==> src/rtl/axi_slave_default.sv <==
// AXI4 default slave: completes every write and read burst with a fixed error response
// so that masters addressing unmapped space never stall; counts absorbed transactions.
module axi_slave_default #(
    parameter logic [1:0]  RESP_CODE     = 2'b11,
    parameter logic [31:0] RD_DATA_VALUE = 32'hDEAD_BEEF
) (
    input  logic        SLAVE_CLK,
    input  logic        SLAVE_RSTN,
    input  logic [1:0]  SLAVE_WR_ADDR_ID,
    input  logic [31:0] SLAVE_WR_ADDR,
    input  logic [7:0]  SLAVE_WR_ADDR_LEN,
    input  logic [1:0]  SLAVE_WR_ADDR_BURST,
    input  logic        SLAVE_WR_ADDR_VALID,
    output logic        SLAVE_WR_ADDR_READY,
    input  logic [31:0] SLAVE_WR_DATA,
    input  logic [3:0]  SLAVE_WR_DATA_STRB,
    input  logic        SLAVE_WR_DATA_LAST,
    input  logic        SLAVE_WR_DATA_VALID,
    output logic        SLAVE_WR_DATA_READY,
    output logic [1:0]  SLAVE_WR_BACK_ID,
    output logic [1:0]  SLAVE_WR_BACK_RESP,
    output logic        SLAVE_WR_BACK_VALID,
    input  logic        SLAVE_WR_BACK_READY,
    input  logic [1:0]  SLAVE_RD_ADDR_ID,
    input  logic [31:0] SLAVE_RD_ADDR,
    input  logic [7:0]  SLAVE_RD_ADDR_LEN,
    input  logic [1:0]  SLAVE_RD_ADDR_BURST,
    input  logic        SLAVE_RD_ADDR_VALID,
    output logic        SLAVE_RD_ADDR_READY,
    output logic [1:0]  SLAVE_RD_BACK_ID,
    output logic [31:0] SLAVE_RD_DATA,
    output logic [1:0]  SLAVE_RD_DATA_RESP,
    output logic        SLAVE_RD_DATA_LAST,
    output logic        SLAVE_RD_DATA_VALID,
    input  logic        SLAVE_RD_DATA_READY,
    output logic [15:0] WR_TXN_CNT,
    output logic [15:0] RD_TXN_CNT
);

    typedef enum logic [1:0] {
        W_IDLE = 2'd0,
        W_DATA = 2'd1,
        W_RESP = 2'd2
    } w_state_t;

    typedef enum logic {
        R_IDLE = 1'b0,
        R_DATA = 1'b1
    } r_state_t;

    w_state_t    w_state_r;
    w_state_t    w_state_s;
    r_state_t    r_state_r;
    r_state_t    r_state_s;
    logic [1:0]  wr_id_r;
    logic [1:0]  rd_id_r;
    logic [7:0]  rd_len_r;
    logic [7:0]  beat_r;
    logic [15:0] wr_txn_cnt_r;
    logic [15:0] rd_txn_cnt_r;
    logic        aw_hs_s;
    logic        w_hs_s;
    logic        b_hs_s;
    logic        ar_hs_s;
    logic        r_hs_s;
    logic        r_last_s;
    logic        unused_s;

    function automatic logic [15:0] sat_inc(input logic [15:0] v);
        if (v == 16'hFFFF) begin
            return v;
        end else begin
            return v + 16'd1;
        end
    endfunction

    // Handshakes are qualified by state only, so READY never depends on VALID.
    assign aw_hs_s  = SLAVE_WR_ADDR_VALID && (w_state_r == W_IDLE);
    assign w_hs_s   = SLAVE_WR_DATA_VALID && (w_state_r == W_DATA);
    assign b_hs_s   = SLAVE_WR_BACK_READY && (w_state_r == W_RESP);
    assign ar_hs_s  = SLAVE_RD_ADDR_VALID && (r_state_r == R_IDLE);
    assign r_hs_s   = SLAVE_RD_DATA_READY && (r_state_r == R_DATA);
    assign r_last_s = (r_state_r == R_DATA) && (beat_r == rd_len_r);

    // Write FSM next-state decode.
    always_comb begin
        w_state_s = w_state_r;
        case (w_state_r)
            W_IDLE: begin
                if (aw_hs_s) w_state_s = W_DATA;
                else         w_state_s = W_IDLE;
            end
            W_DATA: begin
                if (w_hs_s && SLAVE_WR_DATA_LAST) w_state_s = W_RESP;
                else                              w_state_s = W_DATA;
            end
            W_RESP: begin
                if (b_hs_s) w_state_s = W_IDLE;
                else        w_state_s = W_RESP;
            end
            default: w_state_s = W_IDLE;
        endcase
    end

    // Read FSM next-state decode.
    always_comb begin
        r_state_s = r_state_r;
        case (r_state_r)
            R_IDLE: begin
                if (ar_hs_s) r_state_s = R_DATA;
                else         r_state_s = R_IDLE;
            end
            R_DATA: begin
                if (r_hs_s && r_last_s) r_state_s = R_IDLE;
                else                    r_state_s = R_DATA;
            end
            default: r_state_s = R_IDLE;
        endcase
    end

    // State registers for both FSMs.
    always_ff @(posedge SLAVE_CLK or negedge SLAVE_RSTN) begin
        if (!SLAVE_RSTN) begin
            w_state_r <= W_IDLE;
            r_state_r <= R_IDLE;
        end else begin
            w_state_r <= w_state_s;
            r_state_r <= r_state_s;
        end
    end

    // Latched transaction attributes and read beat counter.
    always_ff @(posedge SLAVE_CLK or negedge SLAVE_RSTN) begin
        if (!SLAVE_RSTN) begin
            wr_id_r  <= 2'd0;
            rd_id_r  <= 2'd0;
            rd_len_r <= 8'd0;
            beat_r   <= 8'd0;
        end else begin
            if (aw_hs_s) begin
                wr_id_r <= SLAVE_WR_ADDR_ID;
            end
            if (ar_hs_s) begin
                rd_id_r  <= SLAVE_RD_ADDR_ID;
                rd_len_r <= SLAVE_RD_ADDR_LEN;
                beat_r   <= 8'd0;
            end else if (r_hs_s) begin
                beat_r <= beat_r + 8'd1;
            end
        end
    end

    // Saturating transaction counters, bumped on the completing handshake.
    always_ff @(posedge SLAVE_CLK or negedge SLAVE_RSTN) begin
        if (!SLAVE_RSTN) begin
            wr_txn_cnt_r <= 16'd0;
            rd_txn_cnt_r <= 16'd0;
        end else begin
            if (b_hs_s) begin
                wr_txn_cnt_r <= sat_inc(wr_txn_cnt_r);
            end
            if (r_hs_s && r_last_s) begin
                rd_txn_cnt_r <= sat_inc(rd_txn_cnt_r);
            end
        end
    end

    assign SLAVE_WR_ADDR_READY = (w_state_r == W_IDLE);
    assign SLAVE_WR_DATA_READY = (w_state_r == W_DATA);
    assign SLAVE_WR_BACK_VALID = (w_state_r == W_RESP);
    assign SLAVE_WR_BACK_ID    = wr_id_r;
    assign SLAVE_WR_BACK_RESP  = RESP_CODE;
    assign SLAVE_RD_ADDR_READY = (r_state_r == R_IDLE);
    assign SLAVE_RD_DATA_VALID = (r_state_r == R_DATA);
    assign SLAVE_RD_DATA_LAST  = r_last_s;
    assign SLAVE_RD_BACK_ID    = rd_id_r;
    assign SLAVE_RD_DATA       = RD_DATA_VALUE;
    assign SLAVE_RD_DATA_RESP  = RESP_CODE;
    assign WR_TXN_CNT          = wr_txn_cnt_r;
    assign RD_TXN_CNT          = rd_txn_cnt_r;

    // Address, burst and write payload carry no meaning for an error responder.
    assign unused_s = ^{SLAVE_WR_ADDR, SLAVE_WR_ADDR_LEN, SLAVE_WR_ADDR_BURST,
                        SLAVE_WR_DATA, SLAVE_WR_DATA_STRB,
                        SLAVE_RD_ADDR, SLAVE_RD_ADDR_BURST};

endmodule

==> config.mk <==
export PLATFORM = ihp-sg13g2
export DESIGN_NAME = axi_slave_default
export DESIGN_NICKNAME = d
export VERILOG_FILES = /design/src/rtl/axi_slave_default.sv
export SDC_FILE = /design/constraint.sdc
export NUM_CORES = 1
export LEC_CHECK = 0
export ABC_CLOCK_PERIOD_IN_PS = 1200
export BUFFER_PORTS_ARGS = -buffer_cell sg13g2_buf_2
export CORE_ASPECT_RATIO = 0.8
export CORE_MARGIN = 18
export CORE_UTILIZATION = 40
export CTS_CLUSTER_DIAMETER = 200
export DETAILED_ROUTE_END_ITERATION = 6
export GPL_TIMING_DRIVEN = 0
export HOLD_SLACK_MARGIN = 0.1
export PLACE_DENSITY_LB_ADDON = 0.2
export SYNTH_ARGS = -nofsm -noshare
export SYNTH_HDL_FRONTEND = slang
export SYNTH_SLANG_ARGS = --single-unit
==> constraint.sdc <==
create_clock -name SLAVE_CLK -period 1.2 [get_ports SLAVE_CLK]
set_input_delay 0.3 -clock SLAVE_CLK [delete_from_list [all_inputs] [get_ports SLAVE_CLK]]
set_output_delay 0.3 -clock SLAVE_CLK [all_outputs]
set_load 0.02 [all_outputs]
==> results of run 1 <==
## what timing repair did
action	CTS	global route
endpoints found under the setup margin	31	34
hold buffers	0	0
resized for setup	23	13
setup buffers	20	11
pin swaps	13	12
## cell usage after synthesis (all sizes together)
cell type	number	share of area
tiehi	1	0.0014
or2	2	0.0036
nand3b	2	0.0051
nor2b	5	0.0090
o21ai	6	0.011
xor2	4	0.012
buf	42	0.066
tielo	1	0.0014
nand4	19	0.041
nor4	3	0.013
nand2b	2	0.0036
mux2	14	0.051
nand2	16	0.024
dfrbpq	55	0.54
and2	7	0.013
inv	17	0.018
or4	1	0.0029
a22oi	4	0.0086
and3	2	0.0051
nor2	17	0.025
a21oi	9	0.016
nand3	19	0.034
xnor2	31	0.089
nor3	6	0.011
## final cells by class
type,instances,area [um^2]
Clock buffer,14,167
Sequential cell,55,2730
Buffer,42,334
Timing Repair Buffer,103,947
Clock inverter,1,5.44
Inverter,17,92.5
Fill cell,698,5800
Tie cell,36,261
Multi-Input combinational cell,169,1930
## logic make-up (layout without fill, tap and decap cells)
family	after synthesis	count (layout)	share of synthesized area
multiplexers	14	14	0.0505
other	2	36	0.00289
AND/OR/NAND/NOR	101	101	0.189
AO/OA/AOI/OAI	19	19	0.0357
buffers and inverters	59	177	0.0848
flip-flops	55	55	0.536
XOR/XNOR	35	35	0.101
## worst paths after layout
path / cells past startpoint / slack [ns] / endpoint
max: 5 / -0.20 / SLAVE_RD_DATA_LAST
min: 3 / 0.23 / rd_len_r[0]$_DFFE_PN0P_
max reg2reg: 9 / -0.17 / RD_TXN_CNT[9]$_DFFE_PN0P_
min reg2reg: 1 / 0.28 / w_state_r[0]$_DFF_PN0_
max in group asynchronous: 4 / 0.24 / RD_TXN_CNT[12]$_DFFE_PN0P_
min in group asynchronous: 3 / 0.59 / rd_len_r[6]$_DFFE_PN0P_
## worst min-delay path, delay by kind of cell
family,cells,cell delay (ns)
AO/OA/AOI/OAI,1,0.04
buffers and inverters,1,0.06
AND/OR/NAND/NOR,1,0.03
## where the power goes
| part | switching [mW] | internal [mW] | total [mW] |
|---|---|---|---|
| logic | 0.525 | 0.523 | 1.05 |
| registers | 0.199 | 3.03 | 3.23 |
| clock network | 0.403 | 0.326 | 0.730 |
## per-stage QoR
step           power, mW  setup WS [ns]
2_1_floorplan       3.87       -0.00773
3_3_place_gp        4.16         -0.239
3_5_place_dp        4.20         -0.413
4_1_cts             4.99         -0.202
5_1_grt             5.27         -0.295
6_report            5.01         -0.195
## registers in the layout (all words and copies together), names as in the netlist
signal               flops
w_state_r                2
RD_TXN_CNT              16
beat_r                   8
SLAVE_RD_DATA_VALID      1
WR_TXN_CNT              16
SLAVE_RD_BACK_ID         2
rd_len_r                 8
SLAVE_WR_BACK_ID         2
## per-layer routing
metal | wire, um | GRT usage
Metal2 | 5120 | 0.152
Metal3 | 4560 | 0.102
Metal4 | 30 | 0.000217
Metal5 | 0 | 0
==> summary.md, run 1 <==
| Metric | Value |
|---|---|
| Status | complete, but fails checks |
| Failing checks | negative setup slack |
| Maximum Capacitance Violations | 0 |
| Final Hold Vio Count | 0 |
| HP Start | SLAVE_RD_ADDR_LEN[0] |
| Initial core utilization | 0.410 |
| CP required | 0.90 ns |
| RSZ-0062 raised after global routing | true |
| Hold crit path type | primary input to flop |
| Peak Freq | 0.717 GHz |
| Largest net degree at the start of global routing | 9 |
| GRT Total Usage | 0.0619 |
| Clock Latency Late Sink | 0.24 ns |
| Min cycle time layout | 1.40 ns |
| Crit path capture type | primary output |
| Site Rows | 26 |
| Placed Instances | 394 |
| Worst Tran Pin Value | 0.239 ns |
| DIE AREA | 0.0220 mm^2 |
| Leakage | 396 nW |
| I/O Buffers | 61 |
| Area after DPL | 0.00595 mm^2 |
| GPL Wtd Cong | 0.548 |
| Core Util, Final | 0.527 |
| Layout area overhead | 28.6% |
| RR Startpoint | beat_r[6]$_DFFE_PN0P_ |
| Slew Viols, Final | 0 |
| Share of cells above drive strength 1 | 0.259 |
| Maximum buffer depth of the clock tree | 2 |
| Pins over their fanout limit | 0 |
| Synth Instances | 285 |
| Antenna diodes | 0 |
| Cell Chain, Critical Path | xnor2_1 > nand3_1 > nor4_2 > buf_8 > buf_8 |
| Delay-heaviest family, CP | simple AND/OR/NAND/NOR gates |
| Final net count | 565 |
| Worst setup margin | -0.195 ns |
| First-pass DRT Iterations | 4 |
| Clock sink total | 55 |
| Unique masters post-synth | 28 |
| Commonest non-fill, non-tap cell in the layout | buf_1 |
| CP Class | flop to primary output |
| Crit path buf inv count | 2 |
| Clock transition at path regs | 0.05 ns |
| Mean Syn Cell Area | 17.6 um^2 |
| Routed wire length | 9.71 mm |
| Num CTS Buffers | 9 |
| DR DRC count | 0 |
| Core ar. | 0.0123 mm^2 |
| VDD IR max | 7580 uV |
| Post-Syn Area | 0.00503 mm^2 |
| Yosys reg bits | 55 |
| Arrival @ worst endpoint | 1.10 ns |
| I/O pin count | 210 |
| CP most frequent cell | buf_8 |
| Clock root cell | buf_4 |
| Worst Path Max Fanout | 2 |
| Initial antenna violation count | 0 |
| Vias in the first global route | 2375 |
| Final Setup Violations | 17 |
| Die H | 136 um |
| Initial DRC count | 137 |
| Worst Skew | 0.00855 ns |
| Tap cells | 0 |
| Register area share after synthesis | 0.536 |
| Crit. Startpoint | beat_r[6]$_DFFE_PN0P_ |
| PwrDens | 774 mW/mm^2 |
| Hold_ws | 0.228 ns |
| CP max-delay cell | nor4_2 |
| Slew HR | 0.905 |
| Via density per instance | 5.10 |
| Hpwl dp | 7.35 mm |
| Fin Setup TNS | -1.48 ns |
| Synthesis Warnings | 1 |
| Crit share post-route | 1.16 |
| Global route overflow | 0 |
| Final cell count without fillers | 437 |
| CTS H-Tree Depth | 3 |
| Post-route cell area | 0.00647 mm^2 |
| Critical Path Max Stage Delay | 0.23 ns |
| Final ANT Viol Nets | 0 |
| Routed length per instance | 22.2 um |
| Most frequent cells in the layout | 75 x buf_1, 68 x buf_2, 37 x dfrbpq_1 |
| Via count | 2227 |
| DIE WIDTH | 161 um |
| Global-route wire length before repair | 15.2 mm |
| CTS tree | done |
| Worst setup SP type | flop |
Note: power is estimated with default switching activity, not from simulation.
==> run 2: changes to the inputs <==
Settings changed: RECOVER_POWER from default to 50.
==> summary.md, run 2 (synthesis results as in run 1) <==
| Metric | Value |
|---|---|
| Status | complete, but fails checks |
| Failing checks | negative setup slack |
| GRT Total Usage | 0.0619 (unchanged) |
| Clock power frac | 0.146 (about the same) |
| Cts hold-fix bufs | 0 (unchanged) |
| I/O pin count | 210 (unchanged) |
| Multi-input logic area | 0.00193 mm^2 (-0.19%) |
| CP Class | flop to primary output |
| Global-route wire length before repair | 15.2 mm (unchanged) |
| Arrival @ worst endpoint | 1.10 ns (about the same) |
| Worst Hold Path Cells | 3 (unchanged) |
| Hpwl dp | 7.35 mm (unchanged) |
| Maximum buffer depth of the clock tree | 2 (unchanged) |
| Worst setup SP type | flop |
| Maximum Capacitance Violations | 0 (unchanged) |
| Pint | 3.86 mW (-0.59%) |
| DIE AREA | 0.0220 mm^2 (unchanged) |
| Final cell count without fillers | 437 (unchanged) |
| Worst Skew | 0.00831 ns (-0.000238 ns) |
| Largest net degree at the start of global routing | 9 (unchanged) |
| DIE WIDTH | 161 um (unchanged) |
| Area after DPL | 0.00595 mm^2 (unchanged) |
| Crit share post-route | 1.16 (about the same) |
| RR Startpoint | beat_r[6]$_DFFE_PN0P_ |
| Clock root cell | buf_4 |
| Fillers | 713 (+2.1%) |
| Post-route cell area | 0.00643 mm^2 (-0.65%) |
| Commonest non-fill, non-tap cell in the layout | buf_1 |
| Die H | 136 um (unchanged) |
| PwrDens | 776 mW/mm^2 (+0.16%) |
| Routed wire length | 9.70 mm (about the same) |
| Final Hold Vio Count | 0 (unchanged) |
| Core ar. | 0.0123 mm^2 (unchanged) |
| Clock sink total | 55 (unchanged) |
| Sw frac | 0.226 (+0.000739) |
| FF-to-FF path depth | 9 (unchanged) |
| Final net count | 565 (unchanged) |
| Comb pwr share | 0.206 (-0.003) |
| Reg-to-reg slack, setup | -0.16 ns (about the same) |
| Leakage | 395 nW (-0.25%) |
| Via density per instance | 5.12 (+0.45%) |
| GPL Wtd Cong | 0.548 (unchanged) |
| Reg power frac | 0.647 (+0.002) |
| Antenna diodes | 0 (unchanged) |
| Final ANT Viol Nets | 0 (unchanged) |
| Most frequent cells in the layout | 94 x buf_1, 49 x buf_2, 39 x dfrbpq_1 |
| Initial DRC count | 143 (+4.4%) |
| CTS tree | done |
| Share of cells above drive strength 1 | 0.208 (-0.0503) |
| Clock Latency Late Sink | 0.24 ns (about the same) |
| Final Setup Violations | 17 (unchanged) |
| Slew Viols, Final | 0 (unchanged) |
| HP Start | SLAVE_RD_ADDR_LEN[0] |
| I/O Buffers | 61 (unchanged) |
| Placed Instances | 394 (unchanged) |
| DR DRC count | 0 (unchanged) |
| Sw power | 1.13 mW (-0.16%) |
| Worst Tran Pin Value | 0.297 ns (+0.0580 ns) |
| Tap cells | 0 (unchanged) |
| Hold path endpoint | rd_len_r[0]$_DFFE_PN0P_ |
| Register area | 0.00272 mm^2 (-0.13%) |
| Clock transition at path regs | 0.05 ns (about the same) |
| Crit path capture type | primary output |
| Worst setup margin | -0.196 ns (-0.000584 ns) |
| Slew HR | 0.882 (-0.0232) |
| CTS H-Tree Depth | 3 (unchanged) |
| VDD IR max | 7570 uV (about the same) |
| CP required | 0.90 ns (about the same) |
| Pins over their fanout limit | 0 (unchanged) |
| Global route overflow | 0 (unchanged) |
| RSZ-0062 raised after global routing | true |
| Num CTS Buffers | 9 (unchanged) |
| Min cycle time layout | 1.40 ns (+0.000584 ns) |
| Crit. Startpoint | beat_r[6]$_DFFE_PN0P_ |
| Reg-to-reg critical path endpoint | RD_TXN_CNT[9]$_DFFE_PN0P_ |
| Site Rows | 26 (unchanged) |
| Peak Freq | 0.716 GHz (about the same) |
| Worst Path Max Fanout | 2 (unchanged) |
| Vias in the first global route | 2375 (unchanged) |
| Via count | 2237 (+0.45%) |
| Initial core utilization | 0.410 (unchanged) |
| First-pass DRT Iterations | 4 (unchanged) |
| Routed length per instance | 22.2 um (about the same) |
| Core Util, Final | 0.524 (-0.00340) |
| Initial antenna violation count | 0 (unchanged) |
| Hold crit path type | primary input to flop |
| Layout area overhead | 27.8% |
run 2: changes by cell type in the layout (fill, tap and decap cells not counted):
cell	change
buf_2	-19
nor2b_1	+1
nor2b_2	-1
buf_1	+19
dfrbpq_1	+2
dfrbpq_2	-2
run 2: final cells by class:
cell class	count	share of cell area
clock buffer	14	0.0260
clock inverter	1	0.000847
sequential	55	0.424
multi-input combinational	169	0.300
tie	36	0.0407
buffer	42	0.0519
timing repair buffer	103	0.142
inverter	17	0.0144
run 2: timing repair:
| item | CTS | global route |
|---|---|---|
| gates resized for setup | 23 | 13 |
| setup buffers | 20 | 11 |
| gates cloned | 0 | 0 |
| endpoints found under the setup margin | 31 | 34 |
| pin swaps | 13 | 12 |
run 2: power groups by stage:
stage          clock, mW  sequential, mW  combinational [mW]
6_report           0.730            3.23                1.03
5_1_grt            0.838            3.26                1.15
4_1_cts            0.759            3.25               0.981
3_5_place_dp           0            3.28               0.921
3_3_place_gp           0            3.27               0.891
2_1_floorplan          0            3.31               0.556
run 2: worst max path at each step:
stage,slack [ns],end,depth (start not counted)
2_1_floorplan,-0.008,RD_TXN_CNT[13]$_DFFE_PN0P_,5
3_3_place_gp,-0.24,SLAVE_RD_DATA_LAST,5
3_5_place_dp,-0.41,RD_TXN_CNT[10]$_DFFE_PN0P_,8
4_1_cts,-0.20,SLAVE_RD_DATA_LAST,5
5_1_grt,-0.30,SLAVE_RD_DATA_LAST,5
6_report,-0.20,SLAVE_RD_DATA_LAST,5
run 2: through the flow:
stage / hold slack (ns) / power [mW] / setup WS (ns) / TNS (ns)
after CTS: 0.208 / 4.99 / -0.202 / -0.998
after floorplan: 0.267 / 3.87 / -0.00773 / -0.00773
final: 0.228 / 4.98 / -0.196 / -1.51
after detailed placement: 0.283 / 4.20 / -0.413 / -6.53
after global placement: 0.278 / 4.16 / -0.239 / -4.60
after global routing: 0.201 / 5.25 / -0.295 / -3.71
run 2: routing by layer:
layer,vias to the layer above,share of wire,GRT usage,routed length (um)
Metal1,1235,-,-,-
Metal2,987,0.53,0.152,5120
Metal4,0,0.0057,0.000217,55
Metal3,15,0.47,0.102,4520
Metal5,-,0,0,0
run 2: critical path: stages (launching register included):
cell and delay, ns:
dfrbpq_2 0.20, xnor2_1 0.11, nand3_1 0.13, nor4_2 0.23, buf_8 0.13, buf_8 0.07
==> run 3: changes to the inputs <==
Settings changed: PLACE_DENSITY_LB_ADDON 0.2 to 0.1.
==> summary.md, run 3 (synthesis results as in run 1) <==
| Metric | Value |
|---|---|
| Status | complete, but fails checks |
| Failing checks | negative setup slack |
| Hold_ws | 0.231 ns (+0.00310 ns) |
| Routed length per instance | 21.7 um (-2.0%) |
| Crit path capture type | primary output |
| Most frequent cells in the layout | 92 x buf_1, 59 x buf_2, 37 x dfrbpq_1 |
| Core Util, Final | 0.536 (+0.0121) |
| GRT Total Usage | 0.0602 (-0.00170) |
| Global route overflow | 0 (unchanged) |
| FF-to-FF path depth | 9 (unchanged) |
| Worst setup path end | SLAVE_RD_DATA_LAST |
| Worst setup margin | -0.201 ns (-0.00464 ns) |
| Leakage | 385 nW (-2.7%) |
| Final net count | 573 (+1.4%) |
| Site Rows | 26 (unchanged) |
| Num CTS Buffers | 9 (unchanged) |
| Pins over their fanout limit | 0 (unchanged) |
| First-pass DRT Iterations | 4 (unchanged) |
| Crit share post-route | 1.17 (+0.00387) |
| RR Startpoint | SLAVE_RD_DATA_VALID$_DFF_PN0_ |
| RSZ-0062 raised after global routing | true |
| PwrDens | 768 mW/mm^2 (-0.99%) |
| CTS tree | done |
| Die H | 136 um (unchanged) |
| Final ANT Viol Nets | 0 (unchanged) |
| I/O pin count | 210 (unchanged) |
| Clock sink total | 55 (unchanged) |
| Largest net degree at the start of global routing | 9 (unchanged) |
| Hpwl dp | 7.23 mm (-1.5%) |
| Clock root cell | buf_4 |
| Antenna diodes | 0 (unchanged) |
| Initial antenna violation count | 0 (unchanged) |
| Min cycle time layout | 1.40 ns (+0.00464 ns) |
| Clock transition at path regs | 0.05 ns (about the same) |
| DIE AREA | 0.0220 mm^2 (unchanged) |
| Initial core utilization | 0.410 (unchanged) |
| Hold crit path type | primary input to flop |
| Slew Viols, Final | 0 (unchanged) |
| Initial DRC count | 107 (-25%) |
| Worst Path Max Fanout | 8 (+6) |
| I/O Buffers | 61 (unchanged) |
| VDD IR max | 13300 uV (+75%) |
| Worst Tran Pin Value | 0.336 ns (+0.0396 ns) |
| Clock Latency Late Sink | 0.24 ns (about the same) |
| Placed Instances | 395 (+0.25%) |
| Tap cells | 0 (unchanged) |
| GPL Wtd Cong | 0.557 (+1.5%) |
| Global-route wire length before repair | 14.8 mm (-2.4%) |
| Via count | 2231 (-0.27%) |
| Cts hold-fix bufs | 0 (unchanged) |
| Routed wire length | 9.70 mm (about the same) |
| Via density per instance | 5.00 (-2.3%) |
| Commonest non-fill, non-tap cell in the layout | buf_1 |
| DR DRC count | 0 (unchanged) |
| Reg-to-reg critical path endpoint | RD_TXN_CNT[11]$_DFFE_PN0P_ |
| Layout area overhead | 30.7% |
| Maximum Capacitance Violations | 0 (unchanged) |
| Final cell count without fillers | 446 (+2.1%) |
| HP Start | SLAVE_RD_ADDR_LEN[0] |
| CTS H-Tree Depth | 3 (unchanged) |
| Reg-to-reg slack, setup | -0.16 ns (about the same) |
| Crit. Startpoint | SLAVE_RD_DATA_VALID$_DFF_PN0_ |
| Final Setup Violations | 15 (-2) |
| Worst Skew | 0.00784 ns (-0.000468 ns) |
| DIE WIDTH | 161 um (unchanged) |
| Core ar. | 0.0123 mm^2 (unchanged) |
| Arrival @ worst endpoint | 1.10 ns (about the same) |
| Vias in the first global route | 2415 (+1.7%) |
| Worst setup SP type | flop |
| Peak Freq | 0.714 GHz (-0.33%) |
| Maximum buffer depth of the clock tree | 2 (unchanged) |
| CP required | 0.90 ns (about the same) |
| CP Class | flop to primary output |
| Pre-CTS setup slack | -0.466 ns (-0.0533 ns) |
| Slew HR | 0.866 (-0.0158) |
| Share of cells above drive strength 1 | 0.229 (+0.0205) |
| Final Hold Vio Count | 0 (unchanged) |
[run 3: final cells by class]
cell class                 count  area, um^2
buffer                        41         325
clock buffer                  15         174
clock inverter                 1        5.44
fill                         730        5690
inverter                      17        92.5
multi-input combinational    169        1920
sequential                    55        2730
tie                           36         261
timing repair buffer         112        1070
[run 3: per-stage QoR]
step	power, mW	setup TNS [ns]	area [um^2]
after global routing	5.30	-3.61	6580
after detailed placement	4.19	-6.46	5950
after floorplan	3.87	-0.00773	5290
final	5.05	-1.40	6580
after CTS	4.99	-1.18	6400
after global placement	4.16	-5.77	5840
[run 3: critical path, cell delays in order (launching register included)]
cell,delay (ns)
dfrbpq_1,0.22
buf_8,0.10
nand3_1,0.09
nor4_2,0.20
buf_8,0.13
buf_16,0.07
buf_16,0.06
[run 3: worst min path at each step]
stage,depth (start not counted),endpoint,slack [ns]
finish,3,rd_len_r[0]$_DFFE_PN0P_,0.23
global route,3,rd_len_r[0]$_DFFE_PN0P_,0.22
CTS,3,rd_len_r[0]$_DFFE_PN0P_,0.21
detailed placement,1,RD_TXN_CNT[3]$_DFFE_PN0P_,0.28
global placement,1,RD_TXN_CNT[3]$_DFFE_PN0P_,0.28
floorplan,1,w_state_r[0]$_DFF_PN0_,0.27
[run 3: layer usage]
| layer | global-route usage | vias to the layer above | routed length, um |
|---|---|---|---|
| Metal4 | 0 | 0 | 58 |
| Metal5 | 0 | - | 0 |
| Metal2 | 0.141 | 962 | 5110 |
| Metal3 | 0.104 | 15 | 4530 |
| Metal1 | - | 1254 | - |
[run 3: power by group]
group          internal (mW)  switching (mW)
sequential              3.04           0.209
clock                  0.335           0.396
combinational          0.545           0.521
[run 3: timing repair]
action | in CTS | in global routing
endpoints found under the setup margin | 30 | 34
setup buffers | 21 | 22
pin swaps | 10 | 17
gates resized for setup | 24 | 18
